### src/rtl/sort_pkg.sv
// Shared definitions for the sort datapath and its checker.
package sort_pkg;
  localparam int SORT_N = 8;
  localparam int SORT_W = 4;

  typedef logic [SORT_W-1:0] elem_t;

  typedef enum logic [1:0] {IDLE, SCAN, VERIFY, DONE} state_t;

  // Element 0 sits in the most significant slot of the packed vector.
  function automatic elem_t unpack_elem(input logic [SORT_N*SORT_W-1:0] vec,
                                        input int unsigned i);
    return elem_t'(vec >> ((SORT_N - 1 - i) * SORT_W));
  endfunction
endpackage

### src/rtl/sort_hist.sv
// Signed histogram: one inc and one dec per cycle, plus a read-and-clear port.
module sort_hist
  import sort_pkg::*;
#(
  parameter int W  = SORT_W,
  parameter int HW = $clog2(SORT_N) + 2
) (
  input  logic                 i_clk,
  input  logic                 i_rst_n,
  input  logic                 i_upd_en,
  input  logic [W-1:0]         i_inc_idx,
  input  logic [W-1:0]         i_dec_idx,
  input  logic                 i_rc_en,
  input  logic [W-1:0]         i_rc_idx,
  output logic signed [HW-1:0] o_rc_val
);
  localparam int NB = 1 << W;

  logic [NB-1:0][HW-1:0] r_hist;
  logic [NB-1:0][HW-1:0] w_delta;
  logic [NB-1:0]         w_clr;

  assign o_rc_val = $signed(r_hist[i_rc_idx]);

  // Per-bin net change; inc and dec on the same bin cancel out.
  always_comb begin
    w_delta = '0;
    w_clr   = '0;
    for (int k = 0; k < NB; k++) begin
      if (i_upd_en && i_inc_idx == W'(k) && i_dec_idx != W'(k)) w_delta[k] = HW'(1);
      if (i_upd_en && i_dec_idx == W'(k) && i_inc_idx != W'(k)) w_delta[k] = '1;
      w_clr[k] = i_rc_en && (i_rc_idx == W'(k));
    end
  end

  // Counter array; clear on read wins over update.
  always_ff @(posedge i_clk or negedge i_rst_n) begin
    if (!i_rst_n) begin
      r_hist <= '0;
    end else begin
      for (int k = 0; k < NB; k++) begin
        if (w_clr[k]) r_hist[k] <= '0;
        else          r_hist[k] <= r_hist[k] + w_delta[k];
      end
    end
  end
endmodule

### config.mk
export PLATFORM = ihp-sg13g2
export DESIGN_NAME = sort_hist
export DESIGN_NICKNAME = d
export VERILOG_FILES = /design/src/rtl/sort_pkg.sv /design/src/rtl/sort_hist.sv
export SDC_FILE = /design/constraint.sdc
export NUM_CORES = 1
export LEC_CHECK = 0
export BUFFER_PORTS_ARGS = -buffer_cell sg13g2_buf_2
export CAP_MARGIN = 20
export CORE_ASPECT_RATIO = 1.5
export CORE_MARGIN = 35
export CORE_UTILIZATION = 68
export DETAILED_ROUTE_END_ITERATION = 6
export PLACE_DENSITY = 0.88
export SETUP_SLACK_MARGIN = 0.1
export SYNTH_ARGS = -nofsm -noshare
export SYNTH_HDL_FRONTEND = slang
export SYNTH_SLANG_ARGS = --single-unit
### constraint.sdc
create_clock -name i_clk -period 1.8 [get_ports i_clk]
set_input_delay 0.09 -clock i_clk [delete_from_list [all_inputs] [get_ports i_clk]]
set_output_delay 0.09 -clock i_clk [all_outputs]
set_load 0.01 [all_outputs]
### ihp-sg13g2_excerpts/config.mk
# From ihp-sg13g2/config.mk (excerpt)
# The design's config.mk overrides what is set with ?=.
export DONT_USE_CELLS += \
sg13g2_lgcp_1 \
sg13g2_sighold \
sg13g2_slgcp_1 \
sg13g2_dfrbp_2
export CORE_MARGIN ?= 17.5
export PLACE_DENSITY ?= 0.65
export MIN_ROUTING_LAYER    ?= Metal2
export MAX_ROUTING_LAYER    ?= Metal5
### ihp-sg13g2_excerpts/tech.lef
# From ihp-sg13g2/lef/sg13g2_tech.lef (excerpt)
LAYER Metal1
  TYPE ROUTING ;
  DIRECTION HORIZONTAL ;
  PITCH 0.42 ;
  WIDTH 0.16 ;
END Metal1
LAYER Metal2
  TYPE ROUTING ;
  DIRECTION VERTICAL ;
  PITCH 0.48 ;
  WIDTH 0.20 ;
END Metal2
LAYER Metal3
  TYPE ROUTING ;
  DIRECTION HORIZONTAL ;
  PITCH 0.42 ;
  WIDTH 0.20 ;
END Metal3
LAYER Metal4
  TYPE ROUTING ;
  DIRECTION VERTICAL ;
  PITCH 0.48 ;
  WIDTH 0.20 ;
END Metal4
LAYER Metal5
  TYPE ROUTING ;
  DIRECTION HORIZONTAL ;
  PITCH 0.42 ;
  WIDTH 0.20 ;
END Metal5
# From ihp-sg13g2/lef/sg13g2_stdcell.lef (excerpt)
SITE CoreSite
  CLASS CORE ;
  SIZE 0.48 BY 3.78 ;
END CoreSite
### ihp-sg13g2_excerpts/setRC.tcl
# From ihp-sg13g2/setRC.tcl (excerpt)
# Resistance in kohm and capacitance in pF, per um of wire. Final timing uses extracted values instead.
set_layer_rc -layer Metal2 -resistance 2.53519E-03 -capacitance 1.69121E-04
set_layer_rc -layer Metal3 -resistance 1.54329E-03 -capacitance 1.82832E-04
set_layer_rc -layer Metal4 -resistance 6.31424E-04 -capacitance 1.66454E-04
set_layer_rc -layer Metal5 -resistance 6.84051E-04 -capacitance 8.57431E-05
set_wire_rc -signal -resistance 2.07259E-03 -capacitance 1.73072E-04
set_wire_rc -clock -resistance 2.48603E-03 -capacitance 1.44812E-04
### ihp-sg13g2_excerpts/cells.lib
/* Parts of the Liberty data used for synthesis and timing (excerpt, values as in the source).
   Cells: for some kinds of gate, the type with the most instances after synthesis of run 1. It also
   covers part of the worst setup path after synthesis of run 1. Delay tables are given for some
   arcs of that path, cut to the rows and columns near its slews and loads. Where several tables fit
   an arc's edges, the slowest sets its delay; tables that set no delay on this path are left out.
   Further tables are examples, with their first few index points only. Everything else is left out.
   */
/* ihp-sg13g2/lib/sg13g2_stdcell_typ_1p20V_25C.lib */
library (sg13g2_stdcell_typ_1p20V_25C) {
  delay_model : table_lookup;
  capacitive_load_unit (1,pf);
  leakage_power_unit : "1pW";
  time_unit : "1ns";
  voltage_unit : "1V";
  nom_temperature : 25;
  nom_voltage : 1.2;
  operating_conditions (sg13g2_stdcell_typ_1p20V_25C) {
    process : 1;
    temperature : 25;
    voltage : 1.2;
  }
  power_lut_template (POWER_7x7ds1) {
    variable_1 : input_transition_time;
    variable_2 : total_output_net_capacitance;
  }
  lu_table_template (TIMING_DELAY_7x7ds1) {
    variable_1 : input_net_transition;
    variable_2 : total_output_net_capacitance;
  }
  power_lut_template (passive_POWER_7x1ds1) {
    variable_1 : input_transition_time;
  }
  cell (sg13g2_a21o_1) {
    area : 12.7008;
    pin (X) {
      direction : "output";
      function : "((A1*A2)+B1)";
      timing () {
        related_pin : "A1";
        timing_sense : positive_unate;
        timing_type : combinational;
        when : "!B1";
        cell_fall (TIMING_DELAY_7x7ds1) {
          index_1 ("0.0966, 0.174, 0.3294");
          index_2 ("0.001, 0.0234");
          values ( \
            "0.121914, 0.18623", \
            "0.142003, 0.208081", \
            "0.171254, 0.24099" \
          );
        }
      }
    }
    pin (A1) {
      direction : "input";
      capacitance : 0.00271758;
    }
    pin (A2) {
      direction : "input";
      capacitance : 0.00280734;
    }
    pin (B1) {
      direction : "input";
      capacitance : 0.00263163;
    }
  }
  cell (sg13g2_a21oi_1) {
    area : 9.072;
    cell_leakage_power : 114.477;
    pin (Y) {
      direction : "output";
      function : "!((A1*A2)+B1)";
    }
    pin (A1) {
      direction : "input";
      capacitance : 0.00301392;
    }
    pin (A2) {
      direction : "input";
      capacitance : 0.00304949;
    }
    pin (B1) {
      direction : "input";
      capacitance : 0.00287829;
    }
  }
  cell (sg13g2_a21oi_2) {
    area : 14.5152;
    pin (Y) {
      direction : "output";
      function : "!((A1*A2)+B1)";
      timing () {
        related_pin : "A2";
        timing_sense : negative_unate;
        timing_type : combinational;
        cell_rise (TIMING_DELAY_7x7ds1) {
          index_1 ("0.0186, 0.0966");
          index_2 ("0.001, 0.0468");
          values ( \
            "0.0509954, 0.185723", \
            "0.0785486, 0.218856" \
          );
        }
      }
    }
    pin (A1) {
      direction : "input";
      capacitance : 0.00581304;
    }
    pin (A2) {
      direction : "input";
      capacitance : 0.00608028;
    }
    pin (B1) {
      direction : "input";
      capacitance : 0.00564011;
    }
  }
  cell (sg13g2_and4_1) {
    area : 14.5152;
    pin (X) {
      direction : "output";
      function : "(A*B*C*D)";
      timing () {
        related_pin : "D";
        timing_sense : positive_unate;
        timing_type : combinational;
        cell_rise (TIMING_DELAY_7x7ds1) {
          index_1 ("0.0966, 0.174");
          index_2 ("0.001, 0.0234, 0.039");
          values ( \
            "0.167619, 0.250848, 0.296248", \
            "0.188147, 0.272422, 0.317811" \
          );
        }
      }
    }
    pin (A) {
      direction : "input";
      capacitance : 0.00236977;
    }
    pin (B) {
      direction : "input";
      capacitance : 0.00249579;
    }
    pin (C) {
      direction : "input";
      capacitance : 0.00249119;
    }
    pin (D) {
      direction : "input";
      capacitance : 0.00249915;
    }
  }
  cell (sg13g2_buf_8) {
    area : 23.5872;
    pin (X) {
      direction : "output";
      function : "A";
      timing () {
        related_pin : "A";
        timing_sense : positive_unate;
        timing_type : combinational;
        cell_fall (TIMING_DELAY_7x7ds1) {
          index_1 ("0.0186, 0.0966, 0.174");
          index_2 ("0.001, 0.1872");
          values ( \
            "0.0630408, 0.128584", \
            "0.100198, 0.166951", \
            "0.124937, 0.193854" \
          );
        }
      }
    }
    pin (A) {
      direction : "input";
      capacitance : 0.00856578;
    }
  }
  cell (sg13g2_dfrbpq_1) {
    area : 48.9888;
    cell_leakage_power : 510.516;
    pin (Q) {
      direction : "output";
      function : "IQ";
    }
    pin (CLK) {
      direction : "input";
      capacitance : 0.00276968;
      internal_power () {
        rise_power (passive_POWER_7x1ds1) {
          index_1 ("0.0186, 0.0966");
          values ( \
            "0.0110468, 0.0106605" \
          );
        }
      }
    }
    pin (D) {
      direction : "input";
      capacitance : 0.00141962;
    }
    pin (RESET_B) {
      direction : "input";
      capacitance : 0.00508666;
    }
    ff (IQ,IQN) {
      clear : "RESET_B'";
      clocked_on : "CLK";
      next_state : "D";
    }
  }
  cell (sg13g2_nand3_1) {
    area : 9.072;
    cell_leakage_power : 87.1848;
    pin (Y) {
      direction : "output";
      function : "!(A*B*C)";
      internal_power () {
        related_pin : "C";
        rise_power (POWER_7x7ds1) {
          index_1 ("0.0186, 0.0966, 0.174");
          index_2 ("0.001, 0.0234, 0.039");
          values ( \
            "0.00232837, 0.00234017, 0.00230095", \
            "0.00211818, 0.00223454, 0.0022288", \
            "0.00217747, 0.0021787, 0.00221017" \
          );
        }
      }
    }
    pin (A) {
      direction : "input";
      capacitance : 0.00287977;
    }
    pin (B) {
      direction : "input";
      capacitance : 0.00300949;
    }
    pin (C) {
      direction : "input";
      capacitance : 0.00297917;
    }
  }
  cell (sg13g2_nand4_1) {
    area : 10.8864;
    pin (Y) {
      direction : "output";
      function : "!(A*B*C*D)";
      timing () {
        related_pin : "D";
        timing_sense : negative_unate;
        timing_type : combinational;
        cell_fall (TIMING_DELAY_7x7ds1) {
          index_1 ("0.0186, 0.0966");
          index_2 ("0.001, 0.0234, 0.039");
          values ( \
            "0.0829563, 0.26089, 0.383439", \
            "0.108794, 0.289985, 0.412895" \
          );
        }
      }
    }
    pin (A) {
      direction : "input";
      capacitance : 0.00287103;
    }
    pin (B) {
      direction : "input";
      capacitance : 0.00301034;
    }
    pin (C) {
      direction : "input";
      capacitance : 0.00302907;
    }
    pin (D) {
      direction : "input";
      capacitance : 0.00299934;
    }
  }
  cell (sg13g2_nor2_2) {
    area : 10.8864;
    pin (Y) {
      direction : "output";
      function : "!(A+B)";
      timing () {
        related_pin : "B";
        timing_sense : negative_unate;
        timing_type : combinational;
        cell_rise (TIMING_DELAY_7x7ds1) {
          index_1 ("0.0186, 0.0966");
          index_2 ("0.001, 0.0234");
          values ( \
            "0.0310609, 0.0993172", \
            "0.0515849, 0.133242" \
          );
        }
      }
    }
    pin (A) {
      direction : "input";
      capacitance : 0.00580332;
    }
    pin (B) {
      direction : "input";
      capacitance : 0.00560432;
    }
  }
}
## Word level (Yosys, flattened, before mapping)

Index checks and enable logic that the tools add are counted.

| storage, ports and cells | value |
|---|---|
| register bits after elaboration | 80 |
| input bits | 16 |
| word-level logic and storage cells | 243 |

| cells by class | value |
|---|---|
| add/sub/neg operators | 16 |
| $lt $le $gt $ge | 1 |
| equality and inequality tests | 75 |
| multiplexer cells | 50 |
| reduce and logical (&&, ||, !) cells | 85 |

Operators with widths:

| operator | number |
|---|---|
| 2-to-1 mux 5 bit | 33 |
| == test 4 bit (second input constant) | 24 |
| adder 5 bit | 16 |
| logical AND 1 bit | 80 |
| inequality test 4 bit (second input constant) | 16 |
| == test 4 x 3 -> 1 bit (second input constant) | 12 |
| inequality test 4 x 3 -> 1 bit (second input constant) | 8 |
| == test 4 x 2 -> 1 bit (second input constant) | 6 |
| binary-select mux 5 bit (select 4 bit) | 1 |
| 2-to-1 mux 1 bit | 16 |
| inequality test 4 x 2 -> 1 bit (second input constant) | 4 |
| == test 4 x 1 -> 1 bit (second input constant) | 3 |
| zero test 4 bit | 3 |
| inequality test 4 x 1 -> 1 bit (second input constant) | 2 |
| nonzero test 4 bit | 2 |
| < comparator 4 x 5 -> 1 bit (second input constant) | 1 |

## Depth between registers and ports, before layout

Gate-level depths: netlist of run 1.

| depth | value |
|---|---|
| depth in word-level cells | 7 |
| mapped depth | 8 |
| depth with buffers taken out | 5 |

## Worst setup path before layout of run 1

Ideal clock, no wire load.

| path | value |
|---|---|
| kind | input -> register |
| start | input port i_inc_idx[0] |
| end | register r_hist[64] (netlist name) |
| library setup time | 0.124 ns |
| data arrival time | 0.868 ns |
| required time | 1.676 ns |
| path slack | 0.808 ns |
| cell stages on the path | 7 |
| buffers on the path | 2 |
| cell sequence | buf_8 -> buf_8 -> nor2_2 -> and4_1 -> nand4_1 -> a21o_1 -> a21oi_2 |

| between the ends | value |
|---|---|
| longest elaborated chain between the ends | 7 |
| elaborated cells between the ends (all ways) | 9 |
| classes of those cells | add/sub (1); eq/ne (2); mux (3); reduce/logical (3) |

RTL lines:

| item | line | RTL |
|---|---|---|
| start, declared | sort_hist.sv:11 | `input logic [W-1:0] i_inc_idx,` |
| == test 4 bit | sort_hist.sv:30 | `if (i_upd_en && i_inc_idx == W'(k) && i_dec_idx != W'(k)) w_delta[k] = HW'(1);` |
| logical AND 1 bit (2 in series) | sort_hist.sv:30 |  |
| 2-to-1 mux 1 bit | sort_hist.sv:30 |  |
| 2-to-1 mux 5 bit * | sort_hist.sv:31 | `if (i_upd_en && i_dec_idx == W'(k) && i_inc_idx != W'(k)) w_delta[k] = '1;` |
| adder 5 bit * | sort_hist.sv:43 | `else r_hist[k] <= r_hist[k] + w_delta[k];` |
| 2-to-1 mux 5 bit * | sort_hist.sv:42 | `if (w_clr[k]) r_hist[k] <= '0;` |
| end signal, assigned by index | sort_hist.sv:43 |  |
| end, declared | sort_hist.sv:19 | `logic [NB-1:0][HW-1:0] r_hist;` |

Mark *: on every way between the ends. The rest lies on a longest branch, timed or not.

## Worst setup path after layout of run 1

| path | value |
|---|---|
| start | register r_hist[73] (netlist name) |
| end | output port o_rc_val[3] |

| between the ends | value |
|---|---|
| longest elaborated chain between the ends | 2 |

RTL lines:

| item | line | RTL |
|---|---|---|
| binary-select mux 5 bit (select 4 bit) | sort_hist.sv:23 | `assign o_rc_val = $signed(r_hist[i_rc_idx]);` |
| 2-to-1 mux 5 bit (not written as such) | sort_hist.sv:23 |  |
| end, declared | sort_hist.sv:15 | `output logic signed [HW-1:0] o_rc_val` |

Every way passes these cells. The select of a mux whose other input is x is not followed.

## Use of the excerpt's cells after synthesis of run 1

Instances and area:

| cell type | number | area of all instances (µm²) |
|---|---|---|
| dfrbpq_1 | 80 | 3919.1 |
| nand3_1 | 66 | 598.8 |
| a21oi_1 | 64 | 580.6 |
| a21o_1 | 29 | 368.3 |
| nand4_1 | 25 | 272.2 |
| nor2_2 | 10 | 108.9 |
| buf_8 | 9 | 212.3 |
| a21oi_2 | 7 | 101.6 |
| and4_1 | 5 | 72.6 |
| types not in the excerpt (28) | 453 | 5322.7 |
| total | 748 | 11556.9 |

## Cell delays on the worst setup path before layout of run 1

Ideal clock, no wire load.

| launch | value |
|---|---|
| kind | input -> register |
| arrival at the input port | 0.0900 ns |

Arc by arc:

| cell type | pins | edge in and out | input slew (ns) | fanout | load (pF) | cell delay (ns) |
|---|---|---|---|---|---|---|
| buf_8 | A->X | fall->fall | 0.0000 | 6 | 0.0212 | 0.0613 |
| buf_8 | A->X | fall->fall | 0.0229 | 10 | 0.0347 | 0.0770 |
| nor2_2 | B->Y | fall->rise | 0.0286 | 7 | 0.0233 | 0.1034 |
| and4_1 | D->X | rise->rise | 0.1135 | 3 | 0.0094 | 0.2033 |
| nand4_1 | D->Y | rise->fall | 0.0634 | 2 | 0.0056 | 0.1349 |
| a21o_1 | A1->X | fall->fall | 0.1076 | 1 | 0.0060 | 0.1392 |
| a21oi_2 | A2->Y | fall->rise | 0.0364 | 1 | 0.0014 | 0.0585 |

| at the end point | value |
|---|---|
| data arrival time | 0.8675 ns |
| required time | 1.6756 ns |
| path slack | 0.8080 ns |

==> run metrics, run 1 <==
outcome=finished with violations; failing checks=max-fanout violations; root buffer cell=buf_8; Initial DRC Count=580; # Taps=0; max FFs per register=80; area added between synthesis and finish=3.66%; ANT nets after route=0; top cells by count, synth=80 x dfrbpq_1, 66 x nand3_1, 64 x a21oi_1, 62 x nor2_1, 45 x buf_1; row count=41; top-count cell post-synth=dfrbpq_1; max-cap violations=0; die area=40500 um2; Fin Hold WS=0.0596 ns; CP Class=flop to output pin; dominant synthesized flop cell=dfrbpq_1; max-fanout violation count=1; cells after synthesis=748; Final period util=0.699; final-report hold violation count=0; Post-layout nets=771; crit path max fanout=5; TritonRoute pass-1 iters=5; vias per inst=8.15; leakage power=360 nW; CTS Buf Count=17; Cell Pwr Density=639 nW/um2; drt total wl=24800 um; post-CTS setup buffer count=0; pre-CTS setup slack=0.386 ns; Bufs on Longest Clock Path=2; DR DRC count=0; crit path cell chain=mux4_1 -> mux4_1 -> buf_2; Design Area, Final=12000 um2; TNS Setup=0 ns; average routed wire per standard cell=32.9 um; worst path required time=1.71 ns; synthesized flop and latch total=80; YS warnings=1; min Tclk post-route=1.26 ns; worst-case clock skew=0.00483 ns; FMAX=0.795 GHz; largest net degree at the start of global routing=17; Max stage delay on crit path=0.29 ns; PostCTS Resize Cnt=0; Max Slew Vio Count=0; vias in the first global route=5552; DP Area=11200 um2; CTS tree=built; first-pass GRT wire length=38300 um; Global Route Usage Sum=0.0825; DIE WIDTH=176 um; largest area contributor in the netlist=dfrbpq_1; port bufs=20; Arr. time, crit path=1.17 ns; share of cells above drive strength 1=0.0943; clk sinks=80; Slowest-stage cell, CP=mux4_1; Most common cell on crit path=mux4_1; Core Util, Final=0.729; RSZ-0062 raised after global routing=false; Largest Register=r_hist; Hold Path Class=input pin to async pin; final std cells w/o fill=753; Final GP Congestion=0.520; sequential share of the synthesized area=0.339; Max IR drop VDD=7.30 mV; Initial Util=0.703; Hold Buf Count CTS=0; GRT Residual Overflow=0; Slew headroom=0.793; Worst-Margin Slew=0.519 ns; top cell type's share of synthesized area=0.339; Core Region=16400 um2; Placed Cells=736; # diodes=0; I/O Pins=21; Post-DP HPWL=19000 um; H-tree levels=4; largest registers=r_hist (80); Worst-path clk slew=0.03 ns; CP Capture Type=output pin; Overall Power=7.65 mW; synthesized area=11600 um2; DIE HEIGHT=230 um; initial antenna violation count=0; Finish-stage setup viols=0; final setup margin=0.542 ns; syn nets=764; mean post-synth cell area=15.5 um2; top post-synthesis cells by area=dfrbpq_1 34%, mux4_1 8.2%, nand3_1 5.2%; Skew-Pair Late Insertion Delay=0.30 ns; Vias=6136; CP startpoint kind=flop; Synth cell types=37
-- critical path, delay by kind of cell (launching register included) --
family	cells	cell delay (ns)
mux	2	0.53
flops	1	0.23
buf+inv	1	0.10
-- where the power goes --
group	total (mW)	switching, mW	internal [mW]
registers	4.12	0.677	3.45
clock network	1.90	0.573	1.33
logic	1.63	0.771	0.855
-- final timing paths --
path / cells after the start / endpoint / from / slack, ns
max in group asynchronous: 3 / r_hist[47] / i_rst_n / 1.24
worst min register to register: 2 / r_hist[34] / r_hist[34] / 0.33
worst max register to register: 5 / r_hist[64] / r_hist[61] / 0.68
min in group i_clk: 3 / r_hist[0] / i_rc_idx[3] / 0.10
worst min-delay path: 1 / r_hist[68] / i_rst_n / 0.06
worst max-delay path: 3 / o_rc_val[3] / r_hist[73] / 0.54
-- placed cells by master, fill, tap and decap left out, types with 25 or more instances in the layout --
cell	instances
dfrbpq_1	80
nand3_1	66
a21oi_1	64
nor2_1	62
buf_1	44
nor3_1	34
a21o_1	29
nand4_1	25
mux4_1	25
-- cell type report --
type | count | area [um2]
fill | 698 | 4460
clock buffer | 17 | 749
timing repair buffer | 66 | 519
sequential | 80 | 3920
inverter | 14 | 76.2
multi-input combinational | 576 | 6720
-- layer usage --
layer	up-vias	routed length (um)	global-route usage
Metal3	493	9280	0.107
Metal1	2798	-	-
Metal5	-	27	0
Metal4	10	3430	0.0167
Metal2	2835	12000	0.221
-- cells by family after synthesis --
| group | count (synthesis) | synth area share |
|---|---|---|
| xor gates and xnor gates | 34 | 0.0427 |
| AOI/OAI and AO/OA | 136 | 0.122 |
| buffers and inverters | 92 | 0.0798 |
| DFF | 80 | 0.339 |
| and+or+nand+nor | 365 | 0.308 |
| muxes | 41 | 0.108 |
Power figures use the tool's default switching activity.
==> inputs of run 2 (changes only) <==
- CORE_UTILIZATION: 68 -> 64
- PLACE_DENSITY: 0.88 -> 0.83
- clock period: 1.8 -> 1.3 ns (I/O delays scaled with it)
==> run 2 against run 1 <==
Critical endpoint is now o_rc_val[0]. Register-to-register slack got worse by 0.49 ns. Worst hold slack improved by 0.10 ns. Worst setup slack got worse by 0.41 ns. Combinational power grew 46%. Clock skew hardly changed. Via count down 0.28%. The flow still finishes with violations (max-fanout violations). Clock power grew 38%. Routed wire length down 0.11%. First-iteration DRC count is 1.9% lower.
==> run metrics, run 2 (synthesis gave the netlist of run 1 again) <==
outcome=finished with violations; failing checks=max-fanout violations; GR Layer Usage Metal4=0.0103 (-0.00636); Fin Hold WS=0.160 ns (+0.100 ns); clk sinks=80 (unchanged); Max Slew Vio Count=0 (unchanged); leakage power=395 nW (+9.7%); Cell Pwr Density=869 nW/um2 (+36%); min Tclk post-route=1.16 ns; die area=42200 um2 (+4.0%); filler cell count=783 (+12%); CP Class=flop to output pin; GRT Residual Overflow=0 (unchanged); Final GP Congestion=0.500 (-3.7%); delay-heaviest family, CP=multiplexers; CTS Buf Count=17 (unchanged); Largest Register=r_hist; GR Util Metal2=0.220 (-0.00175); Vias=6119 (-0.28%); Arr. time, crit path=1.10 ns (-0.07 ns); Worst-Margin Slew=0.427 ns (-0.0921 ns); vias in the first global route=5538 (-0.25%); root buffer cell=buf_8; crit path max fanout=8 (+3); TritonRoute pass-1 iters=5 (unchanged); r2r worst-path depth=5 (unchanged); vias per inst=7.78 (-4.6%); initial antenna violation count=0 (unchanged); Bufs on Longest Clock Path=2 (unchanged); largest registers=r_hist (80); # Taps=0 (unchanged); Finish-stage setup viols=0 (unchanged); Final period util=0.896; max-cap violations=0 (unchanged); area added between synthesis and finish=7.14%; CTS tree=built; GRT busiest layer=Metal2; Most common cell on crit path=mux4_1; port bufs=20 (unchanged); FF-to-FF End=r_hist[54]; CP Capture Type=output pin; Hold Path Cell Cnt=4; Max IR drop VDD=12.3 mV (+68%); Post-DP HPWL=19400 um (+2.0%); Worst-path clk slew=0.03 ns (about the same); Buf+Inv Stages, Crit Path=1 (unchanged); average routed wire per standard cell=31.5 um (-4.4%); worst path required time=1.24 ns (-0.47 ns); Overall Power=10.8 mW (+41%); Slew headroom=0.830 (+0.0367); Max stage delay on crit path=0.26 ns (-0.03 ns); final-report hold violation count=0 (unchanged); DIE HEIGHT=235 um (+2.1%); largest net degree at the start of global routing=17 (unchanged); row count=42 (+2.4%); RSZ-0062 raised after global routing=true; DR DRC count=0 (unchanged); crit path cell chain=mux4_1 -> mux4_1 -> buf_2; FF-to-FF setup slack=0.19 ns (-0.49 ns); commonest cells after routing, fill and taps aside=66 x nand3_1, 64 x a21oi_1, 62 x nor2_1, 60 x buf_1, 49 x dfrbpq_1; Global Route Usage Sum=0.0795 (-0.00301); Hold Path Sink=r_hist[70]; worst r2r src=r_hist[50]; DIE WIDTH=180 um (+1.9%); max-fanout violation count=1 (unchanged); worst-case clock skew=0.00454 ns (-0.000296 ns); ANT nets after route=0 (unchanged); Post-layout nets=805 (+4.4%); final std cells w/o fill=787 (+4.5%); grt Metal3 use=0.101 (-0.00609); commonest non-fill, non-tap cell in the layout=nand3_1; Initial DRC Count=569 (-1.9%); Placed Cells=756 (+2.7%); share of cells above drive strength 1=0.151 (+0.0569); Initial Util=0.665 (-0.0378); # diodes=0 (unchanged); Skew-Pair Late Insertion Delay=0.30 ns (about the same); drt total wl=24800 um (-0.11%); first-pass GRT wire length=38200 um (-0.19%); max FFs per register=80 (unchanged); H-tree levels=4 (unchanged); Slowest-stage cell, CP=mux4_1; Core Region=17400 um2 (+5.7%); I/O Pins=21 (unchanged); CP startpoint kind=flop; TNS Setup=0 ns (unchanged); FMAX=0.859 GHz; Hold Path Class=input pin to flop; HP Start=i_upd_en
[run 2: cell types whose count changed in the layout (fill, tap and decap cells not counted), sizes merged]
cell | previous run | this run
buf | 83 | 116
dlygate4sd3 | 0 | 1
[run 2: worst max-delay path by stage]
stage / start / to / slack, ns / cells past startpoint
after global routing: r_hist[72] / o_rc_val[2] / 0.08 / 3
after CTS: r_hist[65] / o_rc_val[0] / 0.09 / 3
after detailed placement: i_dec_idx[0] / r_hist[54] / 0.04 / 7
final: r_hist[65] / o_rc_val[0] / 0.14 / 3
after global placement: i_dec_idx[0] / r_hist[73] / 0.06 / 6
after floorplan: r_hist[75] / r_hist[79] / 0.32 / 6
[run 2: worst min-delay path: cells and delay by family]
family | cells | cell delay (ns)
AND/OR/NAND/NOR | 1 | 0.06
AO/OA/AOI/OAI | 1 | 0.06
buffers and inverters | 2 | 0.24
[run 2: metrics by stage]
stage               cell area, um2   util  setup WS, ns
CTS                          12200  0.704        0.0904
global route                 12400  0.713        0.0843
global placement             11500  0.659        0.0571
floorplan                    11600      -         0.321
finish                       12400  0.713         0.135
detailed placement           11500  0.659        0.0359
[run 2: repair_timing]
item / in CTS / in global routing
hold endpoints to repair: 2 / 0
resized for setup: 6 / 27
hold buffers: 1 / 0
setup buffers: 0 / 13
setup endpoints to repair: 4 / 5
[run 2: final cells by class]
class | count | area [um2] | area share
multi-input combinational | 576 | 6720 | 0.542
sequential | 80 | 3980 | 0.321
timing repair buffer | 100 | 865 | 0.0699
clock buffer | 17 | 749 | 0.0605
inverter | 14 | 76.2 | 0.00615
[run 2: per-layer routing]
layer / wire, um / share of wire
Metal2: 12600 / 0.51
Metal3: 9090 / 0.37
Metal4: 3030 / 0.12
Metal5: 21 / 0.00085
[run 2: where the power goes]
part	internal [mW]	switching, mW
sequential	4.85	0.915
combinational	1.28	1.09
clock	1.84	0.778
==> inputs of run 3 (changes only) <==
- CORE_UTILIZATION: 64 -> 40
- PLACE_DENSITY: 0.83 -> default
==> run 3 against run 2 <==
The flow still finishes with violations (max-fanout violations). Register-to-register slack got worse by 0.02 ns. Sequential power fell by 1%. Critical path depth did not move. Combinational power up 6%. Global-route usage decreased by 2.1 points. Utilization shrank 27 points. Sequential cell count unchanged. Non-clock buffer count increased by 30. Cell area grew 1.9%. Cell count is 3.8% higher. Count of clock-buffer cells in the layout stayed put. Critical endpoint unchanged.
==> run metrics, run 3 (synthesis gave the netlist of run 1 again) <==
outcome=finished with violations; failing checks=max-fanout violations; max-cap violations=0 (unchanged); CP startpoint kind=flop; Initial Util=0.408 (-0.257); CTS Buf Count=17 (unchanged); Hold Path Class=input pin to flop; H-tree levels=4 (unchanged); CTS tree=built; max FFs per register=80 (unchanged); die area=58100 um2 (+38%); commonest cells after routing, fill and taps aside=93 x buf_1, 66 x nand3_1, 64 x a21oi_1, 62 x nor2_1, 42 x dfrbpq_2; Vias=6028 (-1.5%); final std cells w/o fill=817 (+3.8%); area added between synthesis and finish=9.23%; commonest non-fill, non-tap cell in the layout=buf_1; max-fanout violation count=1 (unchanged); port bufs=20 (unchanged); largest net degree at the start of global routing=17 (unchanged); drt total wl=25500 um (+3.1%); Design Area, Final=12600 um2 (+1.9%); Net Switching=2.80 mW (+0.55%); Largest Register=r_hist; ANT nets after route=0 (unchanged); DR DRC count=0 (unchanged); FF/Latch Area=4000 um2 (+0.50%); DP Area=11500 um2 (+0.67%); Placed Cells=766 (+1.3%); row count=54 (+29%); root buffer cell=buf_8; vias in the first global route=5465 (-1.3%); filler cell count=1713 (+120%); CP Capture Type=output pin; Clock power frac=0.244 (about the same); I/O Pins=21 (unchanged); TNS Setup=0 ns (unchanged); Fin Hold WS=0.105 ns (-0.0543 ns); initial antenna violation count=0 (unchanged); worst-case clock skew=0.0164 ns (+0.0118 ns); CP Class=flop to output pin; Slew headroom=0.842 (+0.0123); Final period util=0.918 (+0.0224); Worst-Margin Slew=0.396 ns (-0.0309 ns); Core Region=28300 um2 (+63%); Power Internal=8.09 mW (+1.4%); clk sinks=80 (unchanged); min Tclk post-route=1.19 ns (+0.0291 ns); Initial DRC Count=502 (-12%); GRT Residual Overflow=0 (unchanged); vias per inst=7.38 (-5.1%); Worst-path clk slew=0.03 ns (about the same); FMAX=0.838 GHz (-2.4%); share of cells above drive strength 1=0.155 (+0.00424); Sequential Power Share=0.524 (-0.012); worst path required time=1.24 ns (about the same); largest registers=r_hist (80); combinational power share=0.232 (+0.011); leakage power=1050 nW (+170%); first-pass GRT wire length=38300 um (+0.19%); # diodes=0 (unchanged); Bufs on Longest Clock Path=2 (unchanged); Post-DP HPWL=20100 um (+3.8%); crit path max fanout=8 (unchanged); Final GP Congestion=0.480 (-4.1%); Skew-Pair Late Insertion Delay=0.31 ns (about the same); TritonRoute pass-1 iters=5 (unchanged); RSZ-0062 raised after global routing=true; DIE HEIGHT=278 um (+19%); Multi-input gate area=6720 um2 (unchanged); DIE WIDTH=209 um (+16%); Arr. time, crit path=1.13 ns (+0.03 ns); Global Route Usage Sum=0.0587 (-0.0208); switching share of power=0.257 (-0.00161); Finish-stage setup viols=0 (unchanged); Post-layout nets=835 (+3.7%); Cell Pwr Density=863 nW/um2 (-0.76%); # Taps=0 (unchanged); average routed wire per standard cell=31.2 um (-0.68%); final-report hold violation count=0 (unchanged); Max IR drop VDD=11.9 mV (-2.9%); Max Slew Vio Count=0 (unchanged)
## run 3: cell count changes in the layout (fill, tap and decap cells not counted), sizes merged
cell,delta
buf,+30
## run 3: path summary, 6_finish.rpt
| path | startpoint | end | slack (ns) | cells past startpoint |
|---|---|---|---|---|
| setup / recovery | r_hist[65] | o_rc_val[0] | 0.11 | 3 |
| hold / removal | i_upd_en | r_hist[65] | 0.11 | 4 |
| setup reg to reg | r_hist[30] | r_hist[33] | 0.17 | 5 |
| hold reg to reg | r_hist[54] | r_hist[54] | 0.32 | 2 |
| max in group asynchronous | i_rst_n | r_hist[48] | 0.52 | 4 |
| min in group asynchronous | i_rst_n | r_hist[51] | 0.36 | 2 |
## run 3: metal layers
layer,track usage,wire length (um),vias to the layer above
Metal5,0,12,-
Metal4,0.00352,2360,2
Metal3,0.0725,8890,287
Metal2,0.169,14300,2813
Metal1,-,-,2926
## run 3: power by group through the flow
stage / clock [mW] / sequential, mW / combinational (mW)
2_1_floorplan: 0 / 5.08 / 2.19
3_3_place_gp: 0 / 5.71 / 2.16
3_5_place_dp: 0 / 5.72 / 2.18
4_1_cts: 2.69 / 5.70 / 2.28
5_1_grt: 2.81 / 5.82 / 2.78
6_report: 2.65 / 5.71 / 2.53
## run 3: stage by stage
step	total power, mW	util	setup WS, ns
after global placement	7.87	0.407	0.111
after CTS	10.7	0.437	0.0635
after global routing	11.4	0.446	0.0357
final	10.9	0.446	0.106
after floorplan	7.27	-	0.321
after detailed placement	7.90	0.407	0.0978
## run 3: what timing repair did
action / 4_1_cts / 5_1_grt
resized for setup: 15 / 29
endpoints found under the hold margin: 3 / 0
setup endpoints to repair: 5 / 5
setup buffers: 5 / 28
hold buffers: 1 / 0
## run 3: area by class of cell
type,count,area share
multi-input combinational,576,0.532
inverter,14,0.00604
sequential,80,0.316
clock buffer,17,0.0594
timing repair buffer,130,0.0861
## run 3: worst max-delay path, stage by stage (launching register included)
cell	delay [ns]
dfrbpq_1	0.24
mux4_1	0.27
mux4_1	0.23
buf_2	0.10
